==> config.mk <==
export PLATFORM = asap7
export DESIGN_NAME = clk_en_sched
export DESIGN_NICKNAME = d
export VERILOG_FILES = /design/src/rtl/clk_en_sched_pkg.sv /design/src/rtl/clk_en_sched_div_counter.sv /design/src/rtl/clk_en_sched.sv
export SDC_FILE = /design/constraint.sdc
export NUM_CORES = 1
export LEC_CHECK = 0
export ABC_CLOCK_PERIOD_IN_PS = 600
export BUFFER_PORTS_ARGS = -buffer_cell BUFx4_ASAP7_75t_R
export CAP_MARGIN = 10
export CELL_PAD_IN_SITES_DETAIL_PLACEMENT = 0
export CELL_PAD_IN_SITES_GLOBAL_PLACEMENT = 2
export CORE_MARGIN = 1
export CORE_UTILIZATION = 39
export CORNER = TC
export CTS_CLUSTER_SIZE = 10
export DETAILED_ROUTE_END_ITERATION = 6
export GPL_ROUTABILITY_DRIVEN = 0
export PLACE_DENSITY_LB_ADDON = 0.1
export SETUP_SLACK_MARGIN = 50.0
export SLEW_MARGIN = 20
export SYNTH_ARGS = -nofsm -noshare
export SYNTH_HDL_FRONTEND = slang
export SYNTH_SLANG_ARGS = --single-unit
export TNS_END_PERCENT = 20
==> constraint.sdc <==
# times in ps, capacitances in fF
create_clock -name clk -period 600 [get_ports clk]
set_input_delay 0 -clock clk [delete_from_list [all_inputs] [get_ports clk]]
set_output_delay 0 -clock clk [all_outputs]
set_load 0.5 [all_outputs]
==> src/rtl/clk_en_sched_pkg.sv <==
// Shared constants for the clock-enable scheduler: widths, reset ratio, state codes.
package clk_en_sched_pkg;

   localparam int unsigned CNT_W       = 26;
   localparam int unsigned NCNT_W      = 8;
   localparam int unsigned DEFAULT_DIV = 25_000_000;

   localparam logic [1:0] ST_IDLE = 2'd0;
   localparam logic [1:0] ST_RUN  = 2'd1;
   localparam logic [1:0] ST_HOLD = 2'd2;
   localparam logic [1:0] ST_DONE = 2'd3;

endpackage

==> src/rtl/clk_en_sched_div_counter.sv <==
// Divide counter: holds the active ratio and counts 0..div-1, flagging the terminal count.
module div_counter
   import clk_en_sched_pkg::*;
#(
   parameter int unsigned CNT_W       = clk_en_sched_pkg::CNT_W,
   parameter int unsigned DEFAULT_DIV = clk_en_sched_pkg::DEFAULT_DIV
) (
   input  logic             clk,
   input  logic             clr_n,
   input  logic             clear,
   input  logic             en,
   input  logic             load,
   input  logic [CNT_W-1:0] load_div,
   output logic             tc_c
);

   logic [CNT_W-1:0] cnt;
   logic [CNT_W-1:0] div_r;

   // Terminal count only matters while counting; div_r is never 0, so div_r-1 never wraps.
   assign tc_c = en && (cnt == (div_r - CNT_W'(1)));

   // Ratio latch and count register; clear has priority over counting.
   always_ff @(posedge clk) begin
      if (!clr_n) begin
         cnt   <= '0;
         div_r <= CNT_W'(DEFAULT_DIV);
      end else begin
         if (load) begin
            div_r <= load_div;
         end
         if (clear) begin
            cnt <= '0;
         end else if (en) begin
            cnt <= tc_c ? '0 : cnt + CNT_W'(1);
         end
      end
   end

endmodule

==> src/rtl/clk_en_sched.sv <==
// Clock-enable scheduler: config handshake, run/hold/stop sequencing, one-shot tick budget,
// and registered tick / clk_out / busy / done outputs.
module clk_en_sched
   import clk_en_sched_pkg::*;
#(
   parameter int unsigned CNT_W       = clk_en_sched_pkg::CNT_W,
   parameter int unsigned DEFAULT_DIV = clk_en_sched_pkg::DEFAULT_DIV,
   parameter int unsigned NCNT_W      = clk_en_sched_pkg::NCNT_W
) (
   input  logic              clk,
   input  logic              clr_n,
   input  logic              cfg_valid,
   output logic              cfg_ready,
   input  logic [CNT_W-1:0]  cfg_div,
   input  logic              cfg_mode,
   input  logic [NCNT_W-1:0] cfg_count,
   input  logic              start,
   input  logic              stop,
   input  logic              hold,
   output logic              tick,
   output logic              clk_out,
   output logic              busy,
   output logic              done
);

   logic [1:0]        state;
   logic [1:0]        state_nx;
   logic              mode_r;
   logic [NCNT_W-1:0] cnt_r;
   logic [NCNT_W-1:0] rem;
   logic [NCNT_W-1:0] rem_nx;
   logic              tick_nx;
   logic              clk_out_nx;

   logic              cfg_fire_c;
   logic              mode_eff_c;
   logic [NCNT_W-1:0] count_eff_c;
   logic [CNT_W-1:0]  div_eff_c;
   logic              active_c;
   logic              cnt_en_c;
   logic              cnt_clear_c;
   logic              tc_c;

   // Config is taken only in IDLE and never while reset is asserted.
   assign cfg_ready   = (state == ST_IDLE) && clr_n;
   assign cfg_fire_c  = cfg_valid && cfg_ready;
   // A zero ratio would make div-1 wrap, so it runs as divide-by-one.
   assign div_eff_c   = (cfg_div == '0) ? CNT_W'(1) : cfg_div;
   // A config arriving with start takes effect for that start.
   assign mode_eff_c  = cfg_fire_c ? cfg_mode : mode_r;
   assign count_eff_c = cfg_fire_c ? cfg_count : cnt_r;

   assign active_c    = (state == ST_RUN) || (state == ST_HOLD);
   assign cnt_en_c    = active_c && !hold && !stop;
   assign cnt_clear_c = ((state == ST_IDLE) && start && !stop) || (active_c && stop);

   div_counter #(
      .CNT_W       (CNT_W),
      .DEFAULT_DIV (DEFAULT_DIV)
   ) u_div (
      .clk      (clk),
      .clr_n    (clr_n),
      .clear    (cnt_clear_c),
      .en       (cnt_en_c),
      .load     (cfg_fire_c),
      .load_div (div_eff_c),
      .tc_c     (tc_c)
   );

   // Next-state and next-output logic.
   always_comb begin
      state_nx   = state;
      rem_nx     = rem;
      tick_nx    = 1'b0;
      clk_out_nx = clk_out;
      case (state)
         ST_IDLE: begin
            if (start && !stop) begin
               rem_nx   = count_eff_c;
               state_nx = (mode_eff_c && (count_eff_c == '0)) ? ST_DONE : ST_RUN;
            end
         end
         ST_RUN, ST_HOLD: begin
            if (stop) begin
               state_nx   = ST_IDLE;
               clk_out_nx = 1'b0;
            end else if (hold) begin
               state_nx = ST_HOLD;
            end else begin
               state_nx = ST_RUN;
               if (tc_c) begin
                  tick_nx    = 1'b1;
                  clk_out_nx = ~clk_out;
                  if (mode_r) begin
                     rem_nx = rem - NCNT_W'(1);
                     if (rem == NCNT_W'(1)) begin
                        state_nx = ST_DONE;
                     end
                  end
               end
            end
         end
         ST_DONE: begin
            state_nx   = ST_IDLE;
            clk_out_nx = 1'b0;
         end
         default: begin
            state_nx   = ST_IDLE;
            clk_out_nx = 1'b0;
         end
      endcase
   end

   // State, config and output registers.
   always_ff @(posedge clk) begin
      if (!clr_n) begin
         state   <= ST_IDLE;
         mode_r  <= 1'b0;
         cnt_r   <= '0;
         rem     <= '0;
         tick    <= 1'b0;
         clk_out <= 1'b0;
         busy    <= 1'b0;
         done    <= 1'b0;
      end else begin
         state   <= state_nx;
         rem     <= rem_nx;
         tick    <= tick_nx;
         clk_out <= clk_out_nx;
         busy    <= (state_nx == ST_RUN) || (state_nx == ST_HOLD);
         done    <= (state_nx == ST_DONE);
         if (cfg_fire_c) begin
            mode_r <= cfg_mode;
            cnt_r  <= cfg_count;
         end
      end
   end

endmodule

; ---- Word-level counts from Yosys, hierarchy flattened
; Cells that the tools add are included.
[totals]
latchBits = 0
output_inout_bits = 5
memories = 0
regBits = 75
ram_bits = 0
elab_cells = 79
in_bits = 41
mem_bits_ro = 0
[classes]
n_eq_ne = 15
addsub = 3
multipliers = 0
mux = 23
magnitude_cmp = 0
n_shift = 0
n_reduce_logical = 25
bitwise_logic = 3
div_mod_pow = 0
[ops]
columns = op, n
row1 = $mux 26, 2
row2 = $mux 8, 6
row3 = $add 26x1->26 const B, 1
row4 = $eq 26x26->1, 1
row5 = $logic_not 26->1, 1
row6 = $sub 26x1->26 const B, 1
row7 = $pmux 8 s2, 1
row8 = $mux 2, 7
row9 = $logic_and 1x1->1, 10
row10 = $eq 2x2->1 const B, 4
row11 = $eq 8x1->1 const B, 1
row12 = $logic_not 8->1, 1
row13 = $sub 8x1->8 const B, 1
row14 = $ne 2x2->1 const B, 3
row15 = $pmux 2 s3, 1
row16 = $reduce_and 6->1, 1
row17 = $mux 1, 5
row18 = $eq 2x1->1 const B, 2
row19 = $ne 2x1->1 const B, 2
row20 = $reduce_bool 2->1, 2
row21 = $reduce_or 2->1, 2
row22 = $reduce_or 4->1, 1
row23 = $logic_or 1x1->1, 3
row24 = $ne 3x2->1 const B, 1
row25 = other kinds (6), 9

; ---- Longest topological paths before layout
; Gate-level depths: netlist of the first run.
[logic_depth]
ltp_word = 11
ltp_mapped = 10
ltp_nobuf = 8

; ---- Hierarchy
; From an unflattened synthesis of the first run, not the netlist that was laid out.
[unflattened]
hier_cells = 511
area_unflattened_um2 = 67.637
[modules_own_cells]
columns = mod, n_inst, cells_per_inst, area_per_inst_um2, seq_area_each_um2
row1 = div_counter, 1, 337, 46.029, 15.163
row2 = clk_en_sched, 1, 174, 21.608, 6.707

; ---- Least setup slack after synthesis of the first run
; OpenSTA, ideal clock, no wires.
[synth_path]
path_kind = register -> register
start = register state[0]
end = register u_div.cnt[24]
t_required_ps = 585.1
path_stages_with_launch = 10
arrival_time_ps = 487.5
synth_period_minus_slack_ps = 502.4
setup_ps = 14.9
path_buffers = 1
setup_slack_ps = 97.6
path_cell_list = DFFHQNx1 -> XNOR2x1 -> OR5x1 -> BUFx3 -> OR5x1 -> OR5x1 -> OR5x1 -> OR5x1 -> XOR2x2 -> AND2x4
[synth_between]
elab_chain_len = 6
elab_cells_between_ends = 13
cone_classes = eq/ne (2) / mux (1) / reduce/logical (10)
[synth_rtl]
columns = item, line_no
row1 = from (decl), clk_en_sched.sv:26  ; logic [1:0] state;
row2 = from (signal assigned), clk_en_sched.sv:126  ; state <= state_nx;
row3 = $eq 2x1->1 / $eq 2x2->1 (equally long branches), clk_en_sched.sv:53  ; assign active_c = (state == ST_RUN) || (state == ST_HOLD);
row4 = $logic_or 1x1->1, clk_en_sched.sv:53
row5 = $logic_and 1x1->1 (2 in a row), clk_en_sched.sv:54  ; assign cnt_en_c = active_c && !hold && !stop;
row6 = $logic_and 1x1->1, clk_en_sched_div_counter.sv:21  ; assign tc_c = en && (cnt == (div_r - CNT_W'(1)));
row7 = $mux 26, clk_en_sched_div_counter.sv:35  ; cnt <= tc_c ? '0 : cnt + CNT_W'(1);
row8 = to (signal assigned), clk_en_sched_div_counter.sv:35
row9 = to (decl), clk_en_sched_div_counter.sv:17  ; logic [CNT_W-1:0] cnt;
; Parallel ways exist; a longest one is shown, timed or not.
; A chain may end at the register's enable or synchronous reset.

; ---- Worst setup path after layout of the first run
; Ends and elaborated chain as after synthesis.

==> reports/results.tsv, run 1 <==
stage	metric	value	unit
yosys	yosys.area_share.adder	0	%
yosys	synthTopCellsByCount	75 x DFFHQNx1, 64 x AND3x1, 51 x INVx1, 39 x AO21x1	
power_and_ir_drop	total_power	0.355	mW
layout	syn_to_final_growth	24.2	%
power_and_ir_drop	switching_share	26.7	%
yosys	synth_area_leaders	DFFHQNx1 33%, AND3x1 8.4%, XNOR2x2 6.5%	
cts	clockBufferDepth	2	
yosys	yosysMostFrequentCell	DFFHQNx1	
global_routing	grt_pass1_vias	4869	
setup_path	critPathLaunchType	flip-flop	
power_and_ir_drop	cellLeakagePower	76.8	nW
hold_path	hold_end	cnt_r[5]	
yosys	yosys.area_share.xor_xnor	12.6	%
hold_path	worstHoldStart	cfg_count[5]	
power_and_ir_drop	powerDensity	4300	nW/um^2
sta	setup-violations-final	0	
sta	grt_setup_unrepaired	no	
die	core	169	sq um
drt	wl_per_cell	2.02	um
yosys	syn-mean-instance-area	0.126	sq um
yosys	postSynthCellCount	526	
yosys	synth_compound_area_share	15.3	%
yosys	synthSimpleGateAreaFrac	33.3	%
yosys	netlist_area	66.3	sq um
hold_path	worstHoldPathType	input pin to flip-flop	
cts	clkTransAtPathRegs	23	ps
setup_path	r2r_cells	8	
yosys	synth.distinct_cells	31	
layout	drive_gt1_share	44.5	%
power_and_ir_drop	vdd_drop_max	1.17	mV
layout	diodes	0	
cts	h-tree-depth	3	
drt	drc_errors	0	
cts	postCtsSetupRepairBufs	0	
cts	cts-root-buf	BUFx4	
die	rows	48	
cts	insertion_delay	65	ps
yosys	synth-main-ff-cell	DFFHQNx1	
hold_path	holdPathStages	4	
cts	cts_tree	done	
sta	hold_viol_final	0	
drt	antenna_left	0	
yosys	synth_warnings	1	
sta	fin_crit_sh	86.1	%
setup_path	worstPathCellList	XNOR2x1 -> OR5x1 -> OR5x1 -> OR5x1 -> OR5x1 -> OR5x1 -> XOR2x2 -> AND2x4	
setup_path	slowest_stage	DFFHQNx1	
sta	maxSlewHeadroom	56.3	%
power_and_ir_drop	pwr-share-comb	22.3	%
yosys	syn-num-nets	567	
setup_path	arrival	568	ps
global_routing	grt_max_degree	51	
setup_path	worstPathRequired	652	ps
cts	cts_inserted_buffers	9	
sta	worst_pin_slew	140	ps
setup_path	r2r-end	u_div.cnt[24]	
yosys	ys_ff_latch	75	
drt	drtIter0Drc	124	
setup_path	worst_path_most_repeated_cell	OR5x1	
drt	vias	5369	
die	die_h	15.0	um
power_and_ir_drop	pwr-share-seq	45.9	%
power_and_ir_drop	switching_power	0.0948	mW
yosys	async_flop_share	0	%
sta	fmax	1.94	GHz
die	io_pins	46	
yosys	yosysTopAreaCell	DFFHQNx1	
die	dieArea	226	sq um
global_routing	grt_pass1_wl	2440	um
die	start_util	39.3	%
yosys	synth_comb_area_leader	simple AND/OR/NAND/NOR gates	
setup_path	crit_type	flip-flop to flip-flop	
layout	final_nets	712	
place	portBuffers	45	
power_and_ir_drop	p_int	0.260	mW
setup_path	critPathCaptureType	flip-flop	
setup_path	slowest_delay	78	ps
sta	min_period	517	ps
setup_path	cp_max_fo	10	
place	hpwl	1110	um
flow_run	maxCapViolations	0	
drt	drtPass1Iterations	3	
sta	finalSetupTns	0	ps
global_routing	gr-total-overflow	0	
setup_path	r2r_slack	83	ps
drt	routed_wirelength	1560	um
sta	drv_slew	0	
yosys	ys_seq_area_share	33.0	%
die	die_w	15.0	um
layout	final_util	48.9	%
cts	numClockSinks	75	
yosys	yosysTopAreaCellShare	33.0	%
setup_path	timing.rr.start	state[0]	
outcome	outcome	finished clean	
sta	skew	5.06	ps
drt	via_per_inst	6.95	
global_routing	grt.total_usage	8.39	%
power_and_ir_drop	clock_power_share	31.8	%
==> worst max path at each step <==
stage | depth (start not counted) | from | to | slack, ps
4_1_cts | 8 | state[1] | u_div.cnt[24] | 83
5_1_grt | 8 | state[0] | u_div.cnt[24] | 69
3_5_place_dp | 8 | state[1] | u_div.cnt[24] | 85
6_report | 8 | state[0] | u_div.cnt[24] | 83
3_3_place_gp | 8 | state[0] | u_div.cnt[24] | 91
2_1_floorplan | 9 | state[0] | u_div.cnt[24] | 98
==> cell families after synthesis <==
group	Yosys count
xor gates and xnor gates	52
buffers and inverters	73
DFF	75
and+or+nand+nor	231
AOI/OAI and AO/OA	95
==> worst max-delay path: cells and delay by family, from the launching register on <==
| family | cells | cell delay (ps) |
|---|---|---|
| flops | 1 | 77 |
| simple gates | 6 | 335 |
| xor+xnor | 2 | 90 |
==> per-layer routing <==
metal | track usage, % | routed length [um] | vias up
M3 | 14.8 | 667 | 217
M2 | 22.3 | 767 | 2969
M4 | 1.77 | 95 | 29
M7 | 0 | 0 | -
M6 | 0 | 0 | 0
M5 | 2.16 | 28 | 0
M1 | - | - | 2154
==> final cells by class <==
class	instances	area, sq um
multi-input combinational	378	40.6
clock inverter	2	0.146
sequential	75	21.9
fill	932	86.3
timing repair buffer	156	12.9
tap	96	2.80
clock buffer	14	1.87
inverter	51	2.23
==> timing repair <==
| item | 4_1_cts | 5_1_grt |
|---|---|---|
| hold endpoints to repair | 43 | 1 |
| hold buffers | 101 | 1 |
| resized for setup | 0 | 0 |
==> flip-flops by register name (all words and copies together) (netlist names) <==
| register | count |
|---|---|
| busy | 1 |
| clk_out | 1 |
| cnt_r | 8 |
| done | 1 |
| mode_r | 1 |
| rem | 8 |
| state | 2 |
| tick | 1 |
| u_div.cnt | 26 |
| u_div.div_r | 26 |
==> per-stage QoR <==
step / instance area [sq um] / setup slack (ps) / hold slack (ps) / std cells
floorplan: 66.3 / 97.6 / 8.20 / 526
global placement: 72.9 / 90.9 / 33.8 / 654
detailed placement: 72.9 / 85.5 / 33.8 / 654
CTS: 82.3 / 82.8 / 0.0442 / 771
global route: 82.4 / 69.2 / 2.38 / 772
finish: 82.4 / 83.3 / 5.82 / 772
==> power by group through the flow <==
stage | clock network (mW) | logic, mW | registers [mW]
finish | 0.113 | 0.0789 | 0.163
CTS | 0.115 | 0.0785 | 0.163
global route | 0.119 | 0.0825 | 0.163
floorplan | 0 | 0.0522 | 0.167
global placement | 0 | 0.0663 | 0.169
detailed placement | 0 | 0.0661 | 0.169
==> cell usage in the layout (no fill, tap or decap), types with 2 or more instances in the layout <==
cell type and n:
BUFx2 103, DFFHQNx1 75, AND3x1 64, BUFx4 54, INVx1 51, AO21x1 39
AND4x1 27, XNOR2x2 27, AND2x2 27, NAND2x1 25, OA21x2 25, XOR2x2 24
NOR2x1 17, OR4x1 15, OR2x2 14, AND5x1 14, OR3x1 12, OA211x2 10
OR5x1 9, BUFx3 8, AOI211x1 7, AOI21x1 4, OAI21x1 4, NOR3x1 3
AO32x1 2, AO22x1 2, NAND3x1 2, INVx3 2, BUFx4f 2
Note: power is estimated with default switching activity, not from simulation.
==> run 2, diff against run 1 <==
Settings changed: CORE_MARGIN 1 to 2.5, CORE_UTILIZATION 39 to 40, CTS_BUF_LIST set to BUFx4_ASAP7_75t_R.
==> run 2 against run 1 <==
- register-to-register slack about the same
- via count down 2.1%
- first-iteration DRC count up 5.6%
- clock-buffer cell count down 2
- fmax down 0.12%
==> reports/results.tsv, run 2 (synthesis gave the netlist of run 1 again) <==
stage	metric	value	unit	change
drt	antenna_left	0		unchanged
cts	cts_resized	0		unchanged
cts	numClockSinks	75		unchanged
cts	cts_tree	done		
hold_path	holdPathStages	4		unchanged
sta	holdWs	3.11	ps	-2.71 ps
power_and_ir_drop	vdd_drop_max	1.08	mV	-7.1%
cts	h-tree-depth	3		unchanged
setup_path	slowest_delay	80	ps	+3 ps
power_and_ir_drop	powerDensity	4070	nW/um^2	-5.5%
layout	syn_to_final_growth	21.9	%	
die	die_h	17.9	um	+19%
sta	worst_pin_slew	149	ps	+9.31 ps
layout	drive_gt1_share	43.6	%	-0.92 points
global_routing	grt_pass1_wl	2520	um	+3.2%
layout	final_cell_mix	92 x BUFx2, 75 x DFFHQNx1, 64 x AND3x1, 57 x BUFx4, 51 x INVx1		
die	start_util	41.7	%	+2.4 points
cts	cts_inserted_buffers	9		unchanged
layout	mostFrequentLayoutCell	BUFx2		
global_routing	gr-total-overflow	0		unchanged
die	core	159	sq um	-5.8%
setup_path	crit_start	u_div.div_r[4]		
place	place_area	72.7	sq um	-0.36%
global_routing	grt_pass1_vias	4873		+0.082%
sta	setup-violations-final	0		unchanged
drt	routed_wirelength	1600	um	+2.7%
global_routing	grt_max_degree	51		unchanged
flow_run	maxCapViolations	0		unchanged
setup_path	critPathCaptureType	flip-flop		
setup_path	slowest_stage	DFFHQNx1		
cts	insertion_delay	63	ps	about the same
die	dieArea	320	sq um	+41%
drt	vias	5255		-2.1%
cts	clockBufferDepth	2		unchanged
setup_path	crit_type	flip-flop to flip-flop		
setup_path	worstPathRequired	650	ps	about the same
hold_path	worstHoldStart	cfg_count[4]		
layout	diodes	0		unchanged
drt	wl_per_cell	2.11	um	+4.7%
setup_path	timing.rr.start	u_div.div_r[4]		
drt	drtIter0Drc	131		+5.6%
sta	finalSetupTns	0	ps	unchanged
setup_path	arrival	568	ps	about the same
sta	fin_crit_sh	86.2	%	+0.11 points
die	die_w	17.9	um	+19%
sta	skew	4.08	ps	-0.987 ps
sta	min_period	517	ps	+0.636 ps
setup_path	worst_path_most_repeated_cell	AND4x1		
die	io_pins	46		unchanged
layout	design_area	80.8	sq um	-1.9%
cts	clkTransAtPathRegs	24	ps	about the same
hold_path	worstHoldPathType	input pin to flip-flop		
cts	cts-root-buf	BUFx4		
sta	hold_viol_final	0		unchanged
sta	drv_slew	0		unchanged
sta	maxSlewHeadroom	53.4	%	-2.9 points
outcome	outcome	finished clean		
setup_path	worstPathCellList	AND4x1 -> AND4x1 -> AND5x1 -> XNOR2x2 -> OA211x2 -> AND5x2 -> NOR3x1 -> BUFx3 -> AND3x1		
place	portBuffers	45		unchanged
place	hpwl	1180	um	+5.6%
drt	drc_errors	0		unchanged
layout	final_nets	701		-1.5%
setup_path	critPathLaunchType	flip-flop		
power_and_ir_drop	cellLeakagePower	74.5	nW	-3.0%
global_routing	grt.total_usage	5.99	%	-2.4 points
die	rows	46		-4.2%
sta	grt_setup_unrepaired	no		
layout	nFillCells	872		-6.4%
drt	via_per_inst	6.94		-0.18%
drt	drtPass1Iterations	4		+1
sta	fmax	1.93	GHz	-0.12%
setup_path	cp_max_fo	19		+9
setup_path	r2r_cells	9		+1
layout	top_regs	u_div.cnt x26, u_div.div_r x26		
[run 2: changes by cell type in the layout (fill, tap and decap cells not counted)]
cell,previous run,this run
BUFx2,103,92
INVx2,0,4
BUFx4,54,57
BUFx4f,2,0
INVx3,2,0
BUFx10,1,0
BUFx24,1,0
BUFx6f,1,0
[run 2: stage by stage]
step	total power, mW	setup WS, ps	cells	util, %
floorplan	0.220	97.6	526	-
global placement	0.235	94.4	649	45.7
detailed placement	0.235	89.1	649	45.7
CTS	0.330	86.2	757	50.9
global route	0.339	71.0	757	50.9
finish	0.329	82.6	757	50.9
[run 2: final cells by class]
class / instances / area, sq um / share of cell area [%]
timing repair buffer: 145 / 12.0 / 14.8
sequential: 75 / 21.9 / 27.1
clock buffer: 12 / 1.22 / 1.51
multi-input combinational: 378 / 40.6 / 50.2
inverter: 51 / 2.23 / 2.76
clock inverter: 4 / 0.233 / 0.289
tap: 92 / 2.68 / 3.32
[run 2: final timing paths]
check,end,slack [ps]
min reg2reg,u_div.div_r[0],70
min,cnt_r[4],3
max reg2reg,u_div.cnt[19],83
max,u_div.cnt[19],83
[run 2: worst max-delay path, delay by kind of cell, from the launching register on]
kind	cells	cell delay (ps)
and+or+nand+nor	6	294
DFF	1	80
xor gates and xnor gates	1	36
buffers and inverters	1	45
AOI/OAI and AO/OA	1	37
[run 2: timing repair]
action	CTS	global route
endpoints found under the hold margin	43	0
setup buffers	0	0
hold buffers	92	0
[run 2: power breakdown]
part / switching [mW] / total [mW] / internal [mW]
Clock: 0.0504 / 0.0878 / 0.0374
Sequential: 0.00817 / 0.163 / 0.155
Combinational: 0.0332 / 0.0777 / 0.0444
[run 2: layer usage]
| layer | wire length, um | part of all wire (%) | GRT usage [%] |
|---|---|---|---|
| M2 | 810 | 51 | 16.2 |
| M4 | 84 | 5.3 | 1.29 |
| M5 | 36 | 2.3 | 1.53 |
| M7 | 0 | 0 | 0 |
| M6 | 0 | 0 | 0 |
| M3 | 668 | 42 | 10.1 |
==> run 3, diff against run 2 <==
Settings changed: ABC_CLOCK_PERIOD_IN_PS 600 to 540.
Clock period 600 ps to 540 ps, I/O delays scaled along.
==> run 3 against run 2 <==
- highest routed layer unchanged
- clock-buffer cell count down 3
- clock power up 6.3%
- critical path depth unchanged
- largest cell class unchanged
- sequential power up 12%
- clock skew up 0.52 ps
- first-iteration DRC count up 11%
- sequential cell count unchanged
==> reports/results.tsv, run 3 (synthesis gave the netlist of run 1 again) <==
stage	metric	value	unit	change
die	die_h	17.9	um	unchanged
flow_run	maxCapViolations	0		unchanged
layout	syn_to_final_growth	22.2	%	
setup_path	path_delay_family	simple AND/OR/NAND/NOR gates		
cts	h-tree-depth	3		unchanged
setup_path	crit_type	flip-flop to flip-flop		
sta	fmax	2.11	GHz	+9.0%
layout	nFillCells	843		-3.3%
cts	numClockSinks	75		unchanged
setup_path	critPathLaunchType	flip-flop		
sta	hold_viol_final	0		unchanged
setup_path	crit_path_end	u_div.cnt[19]		
global_routing	grt_pass1_vias	4921		+0.99%
cts	insertion_delay	65	ps	about the same
global_routing	grt_max_degree	51		unchanged
setup_path	cp_num_buf_inv	1		unchanged
setup_path	arrival	526	ps	-42 ps
power_and_ir_drop	powerDensity	4450	nW/um^2	+9.6%
setup_path	crit_start	u_div.div_r[4]		
cts	clockBufferDepth	2		unchanged
layout	multi_input_area	40.6	sq um	unchanged
drt	vias	5246		-0.17%
power_and_ir_drop	vdd_drop_max	1.18	mV	+8.9%
setup_path	slowest_delay	78	ps	-2 ps
drt	drtIter0Drc	145		+11%
global_routing	grt.total_usage	6.02	%	+0.032 points
setup_path	slowest_stage	DFFHQNx1		
cts	cts_inserted_buffers	9		unchanged
drt	routed_wirelength	1590	um	-0.88%
sta	maxSlewHeadroom	48.9	%	-4.5 points
sta	fin_crit_sh	87.9	%	+1.7 points
layout	top_regs	u_div.cnt x26, u_div.div_r x26		
layout	seqCellArea	21.9	sq um	+0.13%
place	hpwl	1140	um	-3.2%
sta	grt_setup_unrepaired	no		
power_and_ir_drop	total_power	0.361	mW	+9.9%
sta	drv_slew	0		unchanged
hold_path	worstHoldPathType	input pin to flip-flop		
setup_path	r2r_slack	65	ps	-17 ps
setup_path	worst_path_most_repeated_cell	AND4x1		
power_and_ir_drop	cellLeakagePower	74.9	nW	+0.54%
drt	dr_wl_m4	85	um	+1.2%
layout	diodes	0		unchanged
layout	mostFrequentLayoutCell	BUFx2		
global_routing	grt_pass1_wl	2530	um	+0.48%
cts	clkTransAtPathRegs	23	ps	about the same
sta	skew	4.60	ps	+0.517 ps
layout	design_area	81.1	sq um	+0.31%
drt	wl_m3	665	um	-0.45%
die	dieArea	320	sq um	unchanged
setup_path	cp.depth	9		unchanged
drt	via_per_inst	6.89		-0.70%
drt	antenna_left	0		unchanged
sta	worst_pin_slew	163	ps	+14.4 ps
setup_path	worstPathRequired	591	ps	-59 ps
drt	m2_length	793	um	-2.1%
layout	drive_gt1_share	44.2	%	+0.64 points
layout	finalNonFillerCells	761		+0.53%
setup_path	critPathCaptureType	flip-flop		
setup_path	r2r-end	u_div.cnt[19]		
cts	cts_tree	done		
sta	holdWs	3.38	ps	+0.268 ps
setup_path	cp_max_fo	26		+7
drt	drc_errors	0		unchanged
place	placedCellCount	647		-0.31%
sta	finalSetupTns	0	ps	unchanged
layout	final_cell_mix	98 x BUFx2, 73 x DFFHQNx1, 64 x AND3x1, 54 x BUFx4, 51 x INVx1		
drt	drtPass1Iterations	4		unchanged
outcome	outcome	finished clean		
die	start_util	41.7	%	unchanged
layout	final_nets	706		+0.71%
sta	setup-violations-final	0		unchanged
global_routing	gr-total-overflow	0		unchanged
setup_path	r2r_cells	9		unchanged
setup_path	worstPathCellList	AND4x1 -> AND4x1 -> AND5x1 -> XNOR2x2 -> OA211x2 -> AND5x2 -> NOR3x1 -> BUFx3 -> AND3x1		
die	rows	46		unchanged
cts	cts-root-buf	BUFx4		
setup_path	timing.rr.start	u_div.div_r[4]		
die	die_w	17.9	um	unchanged
place	portBuffers	45		unchanged
place	place_area	72.5	sq um	-0.24%
die	io_pins	46		unchanged
sta	min_period	475	ps	-42.6 ps
die	core	159	sq um	unchanged
drt	wl_per_cell	2.08	um	-1.4%
-- run 3: cell count changes in the layout (fill, tap and decap cells not counted) --
cell / before / now
DFFHQNx1: 75 / 73
INVx2: 4 / 2
INVx3: 0 / 4
BUFx4: 57 / 54
BUFx3: 8 / 7
BUFx2: 92 / 98
DFFHQNx2: 0 / 2
-- run 3: worst register-to-register path, stage delays in order, from the launching register on --
cell      delay (ps)
DFFHQNx1          78
AND4x1            65
AND4x1            63
AND5x1            49
XNOR2x2           36
OA211x2           38
AND5x2            33
NOR3x1            16
BUFx3             41
AND3x1            43
-- run 3: metal layers --
layer	vias to the layer above	global-route usage (%)	part of all wire (%)
M6	0	0	0
M2	2863	16.0	50
M4	30	1.50	5.4
M1	2142	-	-
M3	211	10.2	42
M7	-	0	0
M5	0	1.61	2.5
-- run 3: final cells by class --
cell class	count	share of cell area [%]
clock buffer	9	1.13
clock inverter	6	0.503
inverter	51	2.75
multi-input combinational	378	50.1
sequential	75	27.0
tap	92	3.31
timing repair buffer	150	15.2
-- run 3: worst min path at each step --
| stage | from | endpoint | slack [ps] | cells after the start |
|---|---|---|---|---|
| 2_1_floorplan | cfg_div[15] | u_div.div_r[15] | 8 | 1 |
| 5_1_grt | cfg_count[6] | cnt_r[6] | 0.1 | 4 |
| 3_3_place_gp | cfg_div[25] | u_div.div_r[25] | 34 | 2 |
| 6_report | cfg_count[7] | cnt_r[7] | 3 | 4 |
| 4_1_cts | cfg_count[6] | cnt_r[6] | 0.1 | 4 |
| 3_5_place_dp | cfg_div[25] | u_div.div_r[25] | 34 | 2 |
-- run 3: per-stage QoR --
stage,setup WS [ps],utilization (%)
after floorplan,50.6,-
after global placement,48.3,45.6
after detailed placement,42.0,45.6
after CTS,65.8,51.0
after global routing,50.4,51.0
final,65.3,51.0
-- run 3: repair_timing --
item | in CTS | in global routing
setup buffers | 1 | 0
endpoints found under the hold margin | 45 | 0
hold buffers | 98 | 0
gates resized for setup | 2 | 0
endpoints found under the setup margin | 1 | 0
-- run 3: power breakdown --
| group | leakage [nW] | switching, mW | internal (mW) |
|---|---|---|---|
| sequential | 16.7 | 0.0102 | 0.172 |
| combinational | 56.7 | 0.0357 | 0.0496 |
| clock | 1.48 | 0.0593 | 0.0339 |
